## src/rtl/feature_pkg.sv

```systemverilog
`default_nettype none
// ============================================================================
//  Module      : feature_pkg
//  Description : Shared constants and types for the Haar feature record
//                format. Used by the feature fetcher, the classifier and
//                the rect-sum unit so all agree on field positions.
//  Revision    : 1.0 - initial release
// ============================================================================
package feature_pkg;

    // Record geometry: one header word followed by three rectangle words.
    localparam int c_REC_STRIDE   = 4;
    localparam int c_REC_SHIFT    = 2;     // log2(c_REC_STRIDE)
    localparam int c_NUM_RECTS    = 3;

    // Header word: rectangle count field.
    localparam int c_HDR_CNT_MSB  = 1;
    localparam int c_HDR_CNT_LSB  = 0;

    // Rectangle word fields.
    localparam int c_X_MSB        = 31;
    localparam int c_X_LSB        = 26;
    localparam int c_Y_MSB        = 25;
    localparam int c_Y_LSB        = 20;
    localparam int c_W_MSB        = 19;
    localparam int c_W_LSB        = 14;
    localparam int c_H_MSB        = 13;
    localparam int c_H_LSB        = 8;
    localparam int c_WT_MSB       = 7;
    localparam int c_WT_LSB       = 0;

    // Fetch controller states.
    typedef enum logic [1:0] {
        IDLE    = 2'd0,
        ISSUE   = 2'd1,
        CAPTURE = 2'd2,
        DONE    = 2'd3
    } fetch_state_e;

    // A feature record legally carries two or three rectangles.
    function automatic logic count_is_legal(input logic [1:0] cnt);
        return (cnt == 2'd2) || (cnt == 2'd3);
    endfunction

endpackage
`default_nettype wire

```

## src/rtl/feature_fetch.sv

```systemverilog
`default_nettype none
// ============================================================================
//  Module      : feature_fetch
//  Description : Requester-side controller for the Haar feature ROM. Accepts
//                a feature index, issues four sequential reads (header plus
//                three rectangles), captures the returned words and presents
//                the assembled record on a valid/ready output.
//  Revision    : 1.0 - initial release
//
//  Ports
//    clk        in   clock, rising edge
//    rst        in   asynchronous active-high reset
//    req_valid  in   feature request present
//    req_ready  out  idle, request can be accepted
//    req_index  in   feature number (sampled on acceptance only)
//    rom_addr   out  registered ROM read address
//    rom_data   in   ROM data, one clk after address is sampled
//    out_valid  out  assembled record available
//    out_ready  in   consumer accepts record
//    out_count  out  header rectangle count
//    out_rects  out  {rect2, rect1, rect0}
//    out_err    out  header count is not 2 or 3
// ============================================================================
module feature_fetch
    import feature_pkg::*;
#(
    parameter int                    ADDR_WIDTH   = 14,
    parameter int                    DATA_WIDTH   = 32,
    parameter int                    IDX_W        = 10,
    parameter logic [ADDR_WIDTH-1:0] FEATURE_BASE = 14'h1770
) (
    input  logic                      clk,
    input  logic                      rst,
    input  logic                      req_valid,
    output logic                      req_ready,
    input  logic [IDX_W-1:0]          req_index,
    output logic [ADDR_WIDTH-1:0]     rom_addr,
    input  logic [DATA_WIDTH-1:0]     rom_data,
    output logic                      out_valid,
    input  logic                      out_ready,
    output logic [1:0]                out_count,
    output logic [3*DATA_WIDTH-1:0]   out_rects,
    output logic                      out_err
);

    // Offset arithmetic is done wide enough to hold the shifted index, then
    // truncated so the base address wraps modulo 2^ADDR_WIDTH.
    localparam int c_EXT_W = (ADDR_WIDTH > IDX_W + c_REC_SHIFT) ?
                             ADDR_WIDTH : (IDX_W + c_REC_SHIFT);

    fetch_state_e              r_state_q,    w_state_d;
    logic [ADDR_WIDTH-1:0]     r_base_q,     w_base_d;
    logic [ADDR_WIDTH-1:0]     r_rom_addr_q, w_rom_addr_d;
    logic [1:0]                r_iss_cnt_q,  w_iss_cnt_d;
    logic [1:0]                r_cap_cnt_q,  w_cap_cnt_d;
    logic [1:0]                r_pipe_q,     w_pipe_d;
    logic [1:0]                r_hdr_cnt_q,  w_hdr_cnt_d;
    logic                      r_err_q,      w_err_d;
    logic [DATA_WIDTH-1:0]     r_rect0_q,    w_rect0_d;
    logic [DATA_WIDTH-1:0]     r_rect1_q,    w_rect1_d;
    logic [DATA_WIDTH-1:0]     r_rect2_q,    w_rect2_d;

    logic [c_EXT_W-1:0]        w_offset;
    logic [ADDR_WIDTH-1:0]     w_req_base;
    logic                      w_issue;
    logic [1:0]                w_rom_cnt;

    assign w_offset   = c_EXT_W'(req_index) << c_REC_SHIFT;
    assign w_req_base = FEATURE_BASE + w_offset[ADDR_WIDTH-1:0];
    assign w_rom_cnt  = rom_data[c_HDR_CNT_MSB:c_HDR_CNT_LSB];

    // ------------------------------------------------------------------
    // Next-state logic
    // ------------------------------------------------------------------
    always_comb begin
        w_state_d    = r_state_q;
        w_base_d     = r_base_q;
        w_rom_addr_d = r_rom_addr_q;
        w_iss_cnt_d  = r_iss_cnt_q;
        w_cap_cnt_d  = r_cap_cnt_q;
        w_hdr_cnt_d  = r_hdr_cnt_q;
        w_err_d      = r_err_q;
        w_rect0_d    = r_rect0_q;
        w_rect1_d    = r_rect1_q;
        w_rect2_d    = r_rect2_q;
        w_issue      = 1'b0;

        case (r_state_q)
            IDLE: begin
                // req_ready is high in IDLE, so req_valid alone is acceptance.
                if (req_valid) begin
                    w_base_d     = w_req_base;
                    w_rom_addr_d = w_req_base;
                    w_iss_cnt_d  = 2'd1;
                    w_cap_cnt_d  = 2'd0;
                    w_issue      = 1'b1;
                    w_state_d    = ISSUE;
                end
            end
            ISSUE: begin
                w_rom_addr_d = r_base_q + ADDR_WIDTH'(r_iss_cnt_q);
                w_iss_cnt_d  = r_iss_cnt_q + 2'd1;
                w_issue      = 1'b1;
                if (r_iss_cnt_q == 2'd3) begin
                    w_state_d = CAPTURE;
                end
            end
            CAPTURE: begin
                if (r_pipe_q[1] && (r_cap_cnt_q == 2'd3)) begin
                    w_state_d = DONE;
                end
            end
            DONE: begin
                if (out_ready) begin
                    w_state_d = IDLE;
                end
            end
            default: begin
                w_state_d = IDLE;
            end
        endcase

        // Capture runs independently of the issue state: a word returns
        // two edges after its address was registered (one to reach the
        // ROM, one for the ROM's own register), so it overlaps ISSUE.
        if (r_pipe_q[1]) begin
            w_cap_cnt_d = r_cap_cnt_q + 2'd1;
            case (r_cap_cnt_q)
                2'd0: begin
                    w_hdr_cnt_d = w_rom_cnt;
                    w_err_d     = ~count_is_legal(w_rom_cnt);
                end
                2'd1:    w_rect0_d = rom_data;
                2'd2:    w_rect1_d = rom_data;
                default: w_rect2_d = rom_data;
            endcase
        end

        w_pipe_d = {r_pipe_q[0], w_issue};
    end

    // ------------------------------------------------------------------
    // State registers
    // ------------------------------------------------------------------
    always_ff @(posedge clk or posedge rst) begin
        if (rst) begin
            r_state_q    <= IDLE;
            r_base_q     <= '0;
            r_rom_addr_q <= '0;
            r_iss_cnt_q  <= 2'd0;
            r_cap_cnt_q  <= 2'd0;
            r_pipe_q     <= 2'd0;
            r_hdr_cnt_q  <= 2'd0;
            r_err_q      <= 1'b0;
            r_rect0_q    <= '0;
            r_rect1_q    <= '0;
            r_rect2_q    <= '0;
        end else begin
            r_state_q    <= w_state_d;
            r_base_q     <= w_base_d;
            r_rom_addr_q <= w_rom_addr_d;
            r_iss_cnt_q  <= w_iss_cnt_d;
            r_cap_cnt_q  <= w_cap_cnt_d;
            r_pipe_q     <= w_pipe_d;
            r_hdr_cnt_q  <= w_hdr_cnt_d;
            r_err_q      <= w_err_d;
            r_rect0_q    <= w_rect0_d;
            r_rect1_q    <= w_rect1_d;
            r_rect2_q    <= w_rect2_d;
        end
    end

    // ------------------------------------------------------------------
    // Outputs
    // ------------------------------------------------------------------
    assign req_ready = (r_state_q == IDLE);
    assign out_valid = (r_state_q == DONE);
    assign rom_addr  = r_rom_addr_q;
    assign out_count = r_hdr_cnt_q;
    assign out_err   = r_err_q;

    // A two-rectangle record carries a don't-care third word; blank it so
    // downstream sums never pick up stale data.
    assign out_rects = {((r_hdr_cnt_q == 2'd2) ? {DATA_WIDTH{1'b0}} : r_rect2_q),
                        r_rect1_q, r_rect0_q};

endmodule
`default_nettype wire

```

## config.mk

```make
export PLATFORM = ihp-sg13g2
export DESIGN_NAME = feature_fetch
export DESIGN_NICKNAME = d
export VERILOG_FILES = /design/src/rtl/feature_pkg.sv /design/src/rtl/feature_fetch.sv
export SDC_FILE = /design/constraint.sdc
export NUM_CORES = 1
export LEC_CHECK = 0
export ABC_AREA = 1
export BUFFER_PORTS_ARGS = -buffer_cell sg13g2_buf_1
export CAP_MARGIN = 25
export CORE_UTILIZATION = 50
export CTS_BUF_LIST = sg13g2_buf_8
export DETAILED_ROUTE_END_ITERATION = 8
export GPL_TIMING_DRIVEN = 0
export PLACE_DENSITY = 0.77
export SETUP_SLACK_MARGIN = 0.15
export SLEW_MARGIN = 20
export SYNTH_ARGS = -nofsm -noshare
export SYNTH_HDL_FRONTEND = slang
export SYNTH_SLANG_ARGS = --single-unit
```

## constraint.sdc

```tcl
create_clock -name clk -period 5.9 [get_ports clk]
set_input_delay 1.18 -clock clk [delete_from_list [all_inputs] [get_ports clk]]
set_output_delay 1.18 -clock clk [all_outputs]
set_load 0.005 [all_outputs]
```

### Word level (Yosys, flattened, before mapping)

Index checks and enable logic that the tools add are counted.

| storage, ports and cells | value |
|---|---|
| memories | 0 |
| RAM bits | 0 |
| ROM bits | 0 |
| bits of input ports | 46 |
| latch bits | 0 |
| bits in registers | 135 |
| output and inout bits | 115 |
| word-level logic and storage cells | 61 |

| operators by class | value |
|---|---|
| bitwise gates (word level) | 2 |
| add/sub/neg operators | 4 |
| equal/unequal tests | 14 |
| div/mod/pow operators | 0 |
| shift-type cells | 0 |
| order comparisons | 0 |
| multiplexer cells | 14 |
| reduce and logical (&&, ||, !) cells | 16 |
| $mul | 0 |

Operator list:

| kind | count |
|---|---|
| $mux W32 | 1 |
| $pmux W14 S2 | 1 |
| $eq A2 B2 Y1 const B | 8 |
| $add A13 B12 Y14 const A | 1 |
| $add A14 B2 Y14 | 1 |
| $mux W14 | 1 |
| $mux W2 | 7 |
| $reduce_and A2 Y1 | 7 |
| $pmux W2 S4 | 1 |
| $ne A2 B2 Y1 const B | 3 |
| $reduce_bool A2 Y1 | 3 |
| $add A2 B1 Y2 const B | 2 |
| $eq A2 B1 Y1 const B | 2 |
| $logic_not A2 Y1 | 2 |
| $pmux W2 S2 | 1 |
| $reduce_and A4 Y1 | 1 |
| $reduce_or A3 Y1 | 1 |
| $ne A2 B1 Y1 const B | 1 |
| $not A1 Y1 | 2 |
| $pmux W1 S2 | 1 |
| $logic_and A1 B1 Y1 | 1 |
| $logic_or A1 B1 Y1 | 1 |
| $mux W1 | 1 |

### Depth between registers and ports, before layout

Gate-level depths: netlist of the first run.

| logic depth | value |
|---|---|
| depth after elaboration | 4 |
| gate-level depth with buffers | 8 |
| gate-level depth less buffers | 8 |

### Least setup slack after synthesis of the first run

OpenSTA, ideal clock, no wires.

| timing | value |
|---|---|
| path kind | in2reg |
| from | input port req_index[2] |
| to | register r_rom_addr_q[11] (netlist: rom_addr[11]) |
| stages on the path | 7 |
| data arrival time | 1694 ps |
| slack | 4087 ps |
| required time | 5781 ps |
| setup time | 119 ps |
| buffers on the path | 0 |
| cell sequence | nor2_2 nand2_2 nand2_2 nand4_1 nand2_2 nand3_1 nand2_1 |

| between the ends | value |
|---|---|
| word-level cells in the longest chain between the ends | 3 |

RTL lines:

| what | RTL line | RTL |
|---|---|---|
| from (decl) | feature_fetch.sv:36 | `input logic [IDX_W-1:0] req_index,` |
| $add A13 B12 Y14 | feature_fetch.sv:69 | `assign w_req_base = FEATURE_BASE + w_offset[ADDR_WIDTH-1:0];` |
| $mux W14 | feature_fetch.sv:91 | `if (req_valid) begin` |
| $pmux W14 S2 | feature_fetch.sv:88 | `case (r_state_q)` |
| to (signal assigned) | feature_fetch.sv:161 | `r_rom_addr_q <= w_rom_addr_d;` |
| to (decl) | feature_fetch.sv:53 | `logic [ADDR_WIDTH-1:0] r_rom_addr_q, w_rom_addr_d;` |

No other way between the ends. The select of a mux whose other input is x is not followed.
A chain may end at the register's enable or synchronous reset.

### Worst setup path after layout of the first run

| timing | value |
|---|---|
| from | register r_hdr_cnt_q[1] (netlist: out_count[1]) |
| to | output port out_rects[88] |

| between the ends | value |
|---|---|
| word-level cells in the longest chain between the ends | 2 |

RTL lines:

| what | RTL line | RTL |
|---|---|---|
| from (decl) | feature_fetch.sv:57 | `logic [1:0] r_hdr_cnt_q, w_hdr_cnt_d;` |
| from (signal assigned) | feature_fetch.sv:165 | `r_hdr_cnt_q <= w_hdr_cnt_d;` |
| $eq A2 B2 Y1 | feature_fetch.sv:184 | `assign out_rects = {((r_hdr_cnt_q == 2'd2) ? {DATA_WIDTH{1'b0}} : r_rect2_q),` |
| $mux W32 | feature_fetch.sv:184 |  |
| to (decl) | feature_fetch.sv:42 | `output logic [3*DATA_WIDTH-1:0] out_rects,` |

No other way between the ends.

==> flow_summary.toml, run 1 <==
[setup_path]
critPathLaunch = "out_count[1]"
worstPathArrival_ns = 1.21
reg2reg_depth = 7
path_max_fanout = 8
critPathKind = "flop to primary output"
cp.required_ns = 4.72
r2r_start = "r_cap_cnt_q[1]"
r2r_end = "r_rect0_q[7]"
crit_path_end_kind = "primary output"
r2r_slack_ns = 4.61
start_kind = "flop"

[grt]
grt_max_degree = 17
grt_remaining_overflow = 0
grt_use_total_pct = 9.99
grt_pass1_wl_mm = 35.3
grt_antenna_before_repair = 0
grt_pass1_vias = 5020

[sta]
final.min_clock_period_ns = 2.39
timing.final.ws_setup_ns = 3.51
tightest_slew_ns = 0.266
period_share_pct = 40.4
slew_headroom_pct = 89.4
finClkSkew_ns = 0.00504
rsz0062_at_grt = "no"
hold_violations = 0
setup-tns-final_ns = 0
drv_fanout = 1
drv_slew = 0
max_freq_mhz = 419
setup_viol = 0

[logic_synthesis]
yosysSeqAreaShare_pct = 65.7
synth.distinct_cells = 22
ys_warn_count = 1
synth_fp_nets = 601
yosys_register_bits = 133
synth_area_per_cell_sq_um = 17.9
syn-cell-area_sq_um = 9920
synthCells = 555

[floorplan]
rows = 36
core_sq_um = 19100
fp.dieH_microns = 176
die_w_microns = 176
tap_cells = 0
start_util_pct = 52.0
fp.dieArea_sq_um = 30900
io_pins = 161

[finish]
final_nets = 865
fin_area_sq_um = 12600
layout-drive-gt1-share_pct = 8.76
syn_to_final_growth_pct = 27.5
antennaDiodeCount = 0

[placement]
io_buffers = 160
place_ws_ns = 3.44
dp_hpwl_mm = 17.8
placed_area_sq_um = 11500
place_congestion = 0.509

[route]
viasPerCell = 5.85
wire_per_inst_microns = 27.8
drt_iter0_markers = 194
antenna_left = 0
wl_metal4_microns = 470
wl_mm = 22.9
wl_metal2_mm = 12.3
metal3_length_mm = 10.1
drc_errors = 0
routed-via-count = 4809
dr.pass1.iters = 4

[clocking]
cts_max_level = 5
cts_buffers = 49
clk_latency_ns = 0.30
cts_tree = "done"
post_cts_resized = 0
cts_hold_buf = 0
clk_pin_slew_ns = 0.02
root_buffer = "buf_8"
clock_sinks = 133
cts_setup_buffers = 0
clock_path_buffers = 3

[power_and_ir_drop]
total_power_mw = 3.76
peakVddDrop_mv = 5.29
p_leak_nw = 483
p_per_area_nw_per_um2 = 297

[outcome]
outcome = "complete, but fails checks"
failed_checks = "fanout limit"

[min_path]
min_path_type = "flop to flop"
worstHoldEndpoint = "r_pipe_q[1]"
hold_depth = 0
hp-start = "r_pipe_q[0]"

[flow_run]
cap_violations = 0
-- area by class of cell --
type	instances	area [sq um]
Buffer	28	234
Sequential cell	133	6520
Timing Repair Buffer	213	1550
Clock inverter	5	27.2
Clock buffer	49	1160
Multi-Input combinational cell	332	2830
Fill cell	946	6420
Inverter	62	341
-- routing by layer --
layer	track usage, %	part of all wire [%]	up-vias
Metal5	0	0.035	-
Metal4	0.0438	2.1	6
Metal3	15.3	44	120
Metal1	-	-	2435
Metal2	25.7	54	2248
-- worst max-delay path by stage --
stage	end	slack, ns	cells past startpoint
final	out_rects[88]	3.51	5
after global routing	out_rects[88]	3.40	5
after CTS	out_rects[93]	3.50	5
after detailed placement	r_rect1_q[4]	3.44	6
after global placement	r_rect1_q[23]	1.45	2
after floorplan	out_count[0]	2.24	1
-- sequential cells by signal, summed over array words and instances, names as in the netlist --
name	flops
r_cap_cnt_q	2
out_count	2
r_base_q	12
r_rect1_q	32
r_rect0_q	32
out_err	1
r_iss_cnt_q	2
r_rect2_q	32
r_pipe_q	2
rom_addr	14
r_state_q	2
-- stage by stage --
stage,cells,utilization (%),hold WS [ns]
after floorplan,555,-,0.184
after global placement,715,58.1,0.185
after detailed placement,768,60.1,0.191
after CTS,822,66.3,0.199
after global routing,822,66.3,0.201
final,822,66.3,0.196
-- critical path, cell delays in order, from the launching register on --
cell and delay, ns:
dfrbpq_1 0.19, nor2b_1 0.20, buf_1 0.16, buf_1 0.19
nor2b_1 0.08, buf_1 0.09
-- synth_stat cells --
master / n / area [sq um]
buf_1: 14 / 102
a21oi_1: 11 / 99.8
a22oi_1: 8 / 86.8
nand2_1: 125 / 907
a21o_1: 4 / 50.8
nand3_1: 9 / 81.6
nor3_2: 1 / 16.3
nand3b_1: 1 / 12.7
inv_2: 2 / 14.5
nand2_2: 4 / 43.5
buf_4: 1 / 14.5
inv_1: 60 / 327
nor2b_1: 33 / 299
and2_1: 1 / 9.07
xnor2_1: 1 / 14.5
mux2_1: 1 / 18.1
nor2_1: 13 / 94.3
nor2_2: 2 / 21.8
nand4_1: 1 / 10.9
o21ai_1: 117 / 1060
buf_2: 13 / 118
dfrbpq_1: 133 / 6520
-- cells in the final DEF (no fill, tap or decap) --
| master | netlist | routed |
|---|---|---|
| buf_1 | 14 | 227 |
| mux2_1 | 1 | 1 |
| nand4_1 | 1 | 1 |
| buf_2 | 13 | 13 |
| nor2_1 | 13 | 13 |
| buf_8 | 0 | 49 |
| a21o_1 | 4 | 4 |
| nor2b_1 | 33 | 33 |
| inv_2 | 2 | 2 |
| nand3_1 | 9 | 9 |
| and2_1 | 1 | 1 |
| nand3b_1 | 1 | 1 |
| nor3_2 | 1 | 1 |
| a21oi_1 | 11 | 11 |
| nor2_2 | 2 | 2 |
| a22oi_1 | 8 | 8 |
| buf_4 | 1 | 1 |
| o21ai_1 | 117 | 117 |
| nand2_1 | 125 | 125 |
| xnor2_1 | 1 | 1 |
| nand2_2 | 4 | 4 |
| inv_1 | 60 | 65 |
| dfrbpq_1 | 133 | 133 |
-- power by group --
part / switching (mW) / internal, mW
Clock: 0.294 / 0.609
Combinational: 0.516 / 0.360
Sequential: 0.144 / 1.84
Total: 0.954 / 2.80
-- logic make-up after synthesis --
kind of cell | count (synthesis) | share of synthesized area, %
AND/OR/NAND/NOR | 190 | 15.1
AO/OA/AOI/OAI | 140 | 13.1
multiplexers | 1 | 0.183
XOR/XNOR | 1 | 0.146
buffers and inverters | 90 | 5.80
flip-flops | 133 | 65.7
(Power assumes the default switching activity.)
==> run 2: changes to the inputs <==
==> constraint.sdc (replaced) <==
create_clock -name clk -period 2.2 [get_ports clk]
set_input_delay 0.44 -clock clk [delete_from_list [all_inputs] [get_ports clk]]
set_output_delay 0.44 -clock clk [all_outputs]
set_load 0.005 [all_outputs]
==> flow_summary.toml, run 2 (synthesis results as in run 1) <==
[outcome]
outcome = "complete, but fails checks"
failed_checks = "fanout limit"

[power_and_ir_drop]
p_leak_nw = 490
p_per_area_nw_per_um2 = 796
peakVddDrop_mv = 8.72

[setup_path]
crit_path_end_kind = "primary output"
path_max_fanout = 8
cp.required_ns = 1.76
critPathKind = "flop to primary output"
reg2reg_depth = 8
start_kind = "flop"
worstPathArrival_ns = 1.27

[clocking]
clk_pin_slew_ns = 0.02
cts_tree = "done"
post_cts_resized = 0
root_buffer = "buf_8"
clk_latency_ns = 0.30
cts_max_level = 5
clock_sinks = 133
cts_setup_buffers = 0
cts_buffers = 49
cts_hold_buf = 0
clock_path_buffers = 3

[placement]
placed_area_sq_um = 11500
place_ws_ns = 0.618
io_buffers = 160
place_congestion = 0.512
dp.cells = 767
dp_hpwl_mm = 17.8

[grt]
grt_antenna_before_repair = 0
grt_remaining_overflow = 0
grt_use_total_pct = 9.95
grt_max_degree = 17
grt_pass1_vias = 5010
grt_pass1_wl_mm = 35.2

[min_path]
min_path_type = "flop to flop"
hold_depth = 0

[floorplan]
die_w_microns = 176
tap_cells = 0
start_util_pct = 52.0
fp.dieH_microns = 176
core_sq_um = 19100
fp.dieArea_sq_um = 30900
rows = 36
io_pins = 161

[finish]
top_regs = "r_rect0_q: 32 flops, r_rect1_q: 32 flops, r_rect2_q: 32 flops"
antennaDiodeCount = 0
nFillCells = 924
final_common_cell = "buf_1"
syn_to_final_growth_pct = 27.5
fin_area_sq_um = 12600
layout-drive-gt1-share_pct = 8.89
layoutNonFillerInstCount = 821
final_nets = 864
final_cell_mix = "226 x buf_1, 133 x dfrbpq_1, 125 x nand2_1"
final_util_pct = 66.3

[route]
dr.pass1.iters = 6
routed-via-count = 4721
wl_metal4_microns = 515
viasPerCell = 5.75
wire_per_inst_microns = 27.9
wl_metal2_mm = 12.3
drt_iter0_markers = 239
metal3_length_mm = 10.1
antenna_left = 0
wl_mm = 22.9
drc_errors = 0

[sta]
rsz0062_at_grt = "no"
final.min_clock_period_ns = 1.71
drv_slew = 0
timing.final.ws_setup_ns = 0.488
max_freq_mhz = 584
slew_headroom_pct = 90.1
tightest_slew_ns = 0.249
period_share_pct = 77.8
hold_slack_ns = 0.193
drv_fanout = 1
finClkSkew_ns = 0.00492
hold_violations = 0
setup_viol = 0

[flow_run]
cap_violations = 0
## run 2: final cells by class
cell class / instances / area, sq um / area share (%)
plain buffers: 28 / 234 / 1.85
multi-input cells: 332 / 2830 / 22.4
inverters: 62 / 343 / 2.71
clock inverters: 5 / 27.2 / 0.215
flip-flops and latches: 133 / 6520 / 51.5
repair buffers: 212 / 1540 / 12.2
clock buffers: 49 / 1160 / 9.14
## run 2: layer usage
layer	vias up	track usage [%]	part of all wire [%]
Metal1	2428	-	-
Metal2	2202	25.6	54
Metal3	89	15.4	44
Metal4	2	0	2.2
Metal5	-	0	0.048
## run 2: path summary, 6_finish.rpt
check | startpoint | end | slack (ns)
worst min register to register | r_pipe_q[0] | r_pipe_q[1] | 0.19
worst max-delay path | out_count[1] | out_rects[87] | 0.49
max in group asynchronous | rst | r_rect0_q[1] | 0.93
min in group asynchronous | rst | r_rect2_q[25] | 0.53
worst min-delay path | r_pipe_q[0] | r_pipe_q[1] | 0.19
worst max register to register | r_pipe_q[1] | r_rect1_q[1] | 0.94
## run 2: per-stage QoR
stage / total power [mW] / setup TNS (ns)
floorplan: 6.46 / 0
global placement: 7.45 / -5.09
detailed placement: 7.67 / 0
CTS: 10.1 / 0
global route: 10.6 / 0
finish: 10.1 / 0
## run 2: power breakdown
| part | switching [mW] | total [mW] | internal (mW) |
|---|---|---|---|
| combinational | 1.37 | 2.34 | 0.964 |
| clock | 0.788 | 2.42 | 1.63 |
| sequential | 0.389 | 5.31 | 4.92 |
## run 2: critical path: stages (launching register included)
cell and delay [ns]:
dfrbpq_1 0.19, nor2b_1 0.24, buf_1 0.18, buf_1 0.21
nor2b_1 0.08, buf_1 0.09
==> run 3: changes to the inputs <==
--- a/config.mk
+++ b/config.mk
@@ -8,11 +8,11 @@
 export ABC_AREA = 1
 export BUFFER_PORTS_ARGS = -buffer_cell sg13g2_buf_1
 export CAP_MARGIN = 25
-export CORE_UTILIZATION = 50
+export CORE_UTILIZATION = 48
 export CTS_BUF_LIST = sg13g2_buf_8
 export DETAILED_ROUTE_END_ITERATION = 8
 export GPL_TIMING_DRIVEN = 0
-export PLACE_DENSITY = 0.77
+export PLACE_DENSITY = 0.78
 export SETUP_SLACK_MARGIN = 0.15
 export SLEW_MARGIN = 20
 export SYNTH_ARGS = -nofsm -noshare
==> constraint.sdc (replaced) <==
create_clock -name clk -period 1.5 [get_ports clk]
set_input_delay 0.3 -clock clk [delete_from_list [all_inputs] [get_ports clk]]
set_output_delay 0.3 -clock clk [all_outputs]
set_load 0.005 [all_outputs]
==> flow_summary.toml, run 3 (synthesis results as in run 1) <==
[flow_run]
cap_violations = 0

[placement]
dp.cells = 767
io_buffers = 160
dp_hpwl_mm = 18.3
placed_area_sq_um = 11500
place_congestion = 0.524

[finish]
antennaDiodeCount = 0
nFillCells = 992
final-seq-area_sq_um = 6520
layout-drive-gt1-share_pct = 14.1
final_nets = 870
multiInputGateArea_sq_um = 2880
syn_to_final_growth_pct = 30.3
layoutNonFillerInstCount = 827
top_regs = "r_rect0_q: 32 flops, r_rect1_q: 32 flops, r_rect2_q: 32 flops"
fin_area_sq_um = 12900
final_cell_mix = "203 x buf_1, 132 x dfrbpq_1, 125 x nand2_1"
final_common_cell = "buf_1"

[grt]
grt_pass1_vias = 5037
grt_max_degree = 17
grt_use_total_pct = 9.97
grt_antenna_before_repair = 0
grt_pass1_wl_mm = 35.8
grt_remaining_overflow = 0

[power_and_ir_drop]
p_leak_nw = 533
total_power_mw = 15.1
p_per_area_nw_per_um2 = 1170
p_int_mw = 11.3
peakVddDrop_mv = 15.7
seq_power_share_pct = 51.6
power.switching_mw = 3.83
p_comb_share_pct = 24.8
swShare_pct = 25.4
p_clk_share_pct = 23.6

[floorplan]
core_sq_um = 20000
io_pins = 161
start_util_pct = 49.6
tap_cells = 0
fp.dieH_microns = 179
rows = 37
die_w_microns = 179
fp.dieArea_sq_um = 32000

[sta]
drv_slew = 0
tightest_slew_ns = 0.250
setup_viol = 0
max_freq_mhz = 780
rsz0062_at_grt = "no"
slew_headroom_pct = 90.0
hold_slack_ns = 0.197
setup-tns-final_ns = 0
drv_fanout = 1
hold_violations = 0
final.min_clock_period_ns = 1.28
finClkSkew_ns = 0.0113
period_share_pct = 85.5

[route]
drt_iter0_markers = 289
wire_per_inst_microns = 29.2
routed.top_layer = "Metal4"
antenna_left = 0
wl_mm = 24.1
drc_errors = 0
dr.pass1.iters = 4
wl_metal2_mm = 12.9
metal3_length_mm = 10.3
viasPerCell = 5.84
routed-via-count = 4829
wl_metal4_microns = 866

[setup_path]
worstPathArrival_ns = 0.98
critPathKind = "flop to primary output"
path_max_fanout = 5
crit_path_end_kind = "primary output"
start_kind = "flop"
critPathLaunch = "out_count[1]"
r2r_start = "r_cap_cnt_q[1]"
r2r_slack_ns = 0.25
cp.required_ns = 1.20

[clocking]
cts_tree = "done"
clk_pin_slew_ns = 0.02
cts_max_level = 5
clock_path_buffers = 3
cts_buffers = 49
cts_hold_buf = 0
root_buffer = "buf_8"
clk_latency_ns = 0.30
clock_sinks = 133

[min_path]
min_path_type = "flop to flop"
hp-start = "r_pipe_q[0]"

[outcome]
failed_checks = "fanout limit"
outcome = "complete, but fails checks"
[run 3: changes by cell type in the layout (fill, tap and decap cells not counted), sizes merged]
cell	before	now
buf	289	295
[run 3: path summary, 6_finish.rpt]
path	to	cells after the start
hold / removal	r_pipe_q[1]	0
setup reg to reg	r_rect0_q[18]	7
setup / recovery	out_rects[85]	6
hold reg to reg	r_pipe_q[1]	0
min in group asynchronous	r_rect2_q[30]	3
max in group asynchronous	r_rect2_q[2]	5
[run 3: per-stage QoR]
stage	utilization (%)	worst slack, ns
final	64.6	0.218
after global routing	64.6	0.142
after CTS	63.7	0.149
after detailed placement	57.3	0.118
after global placement	55.4	0.0708
after floorplan	-	0.414
[run 3: routing by layer]
layer   track usage, %  vias to the layer above
Metal3            15.2                      139
Metal5               0                        -
Metal1               -                     2437
Metal4           0.198                        0
Metal2            25.6                     2253
[run 3: cell type report]
type	instances	area share (%)
sequential	133	50.4
buffer	28	2.19
clock buffer	49	8.94
clock inverter	5	0.211
multi-input combinational	332	22.3
timing repair buffer	218	13.3
inverter	62	2.68
[run 3: power groups by stage]
| stage | combinational, mW | sequential [mW] | clock (mW) |
|---|---|---|---|
| 3_5_place_dp | 3.47 | 7.81 | 0 |
| 3_3_place_gp | 3.18 | 7.74 | 0 |
| 4_1_cts | 3.59 | 7.80 | 3.57 |
| 5_1_grt | 4.18 | 7.94 | 3.76 |
| 2_1_floorplan | 1.76 | 7.71 | 0 |
| 6_report | 3.74 | 7.80 | 3.56 |
[run 3: repair_timing]
action	in CTS	in global routing
gates resized for setup	19	35
setup endpoints to repair	28	82
hold endpoints to repair	0	0
setup buffers	3	3
[run 3: critical path, stage by stage, from the launching register on]
cell,delay [ns]
dfrbpq_2,0.19
nor2b_2,0.12
buf_8,0.10
buf_8,0.07
buf_2,0.09
nor2b_1,0.04
buf_1,0.08
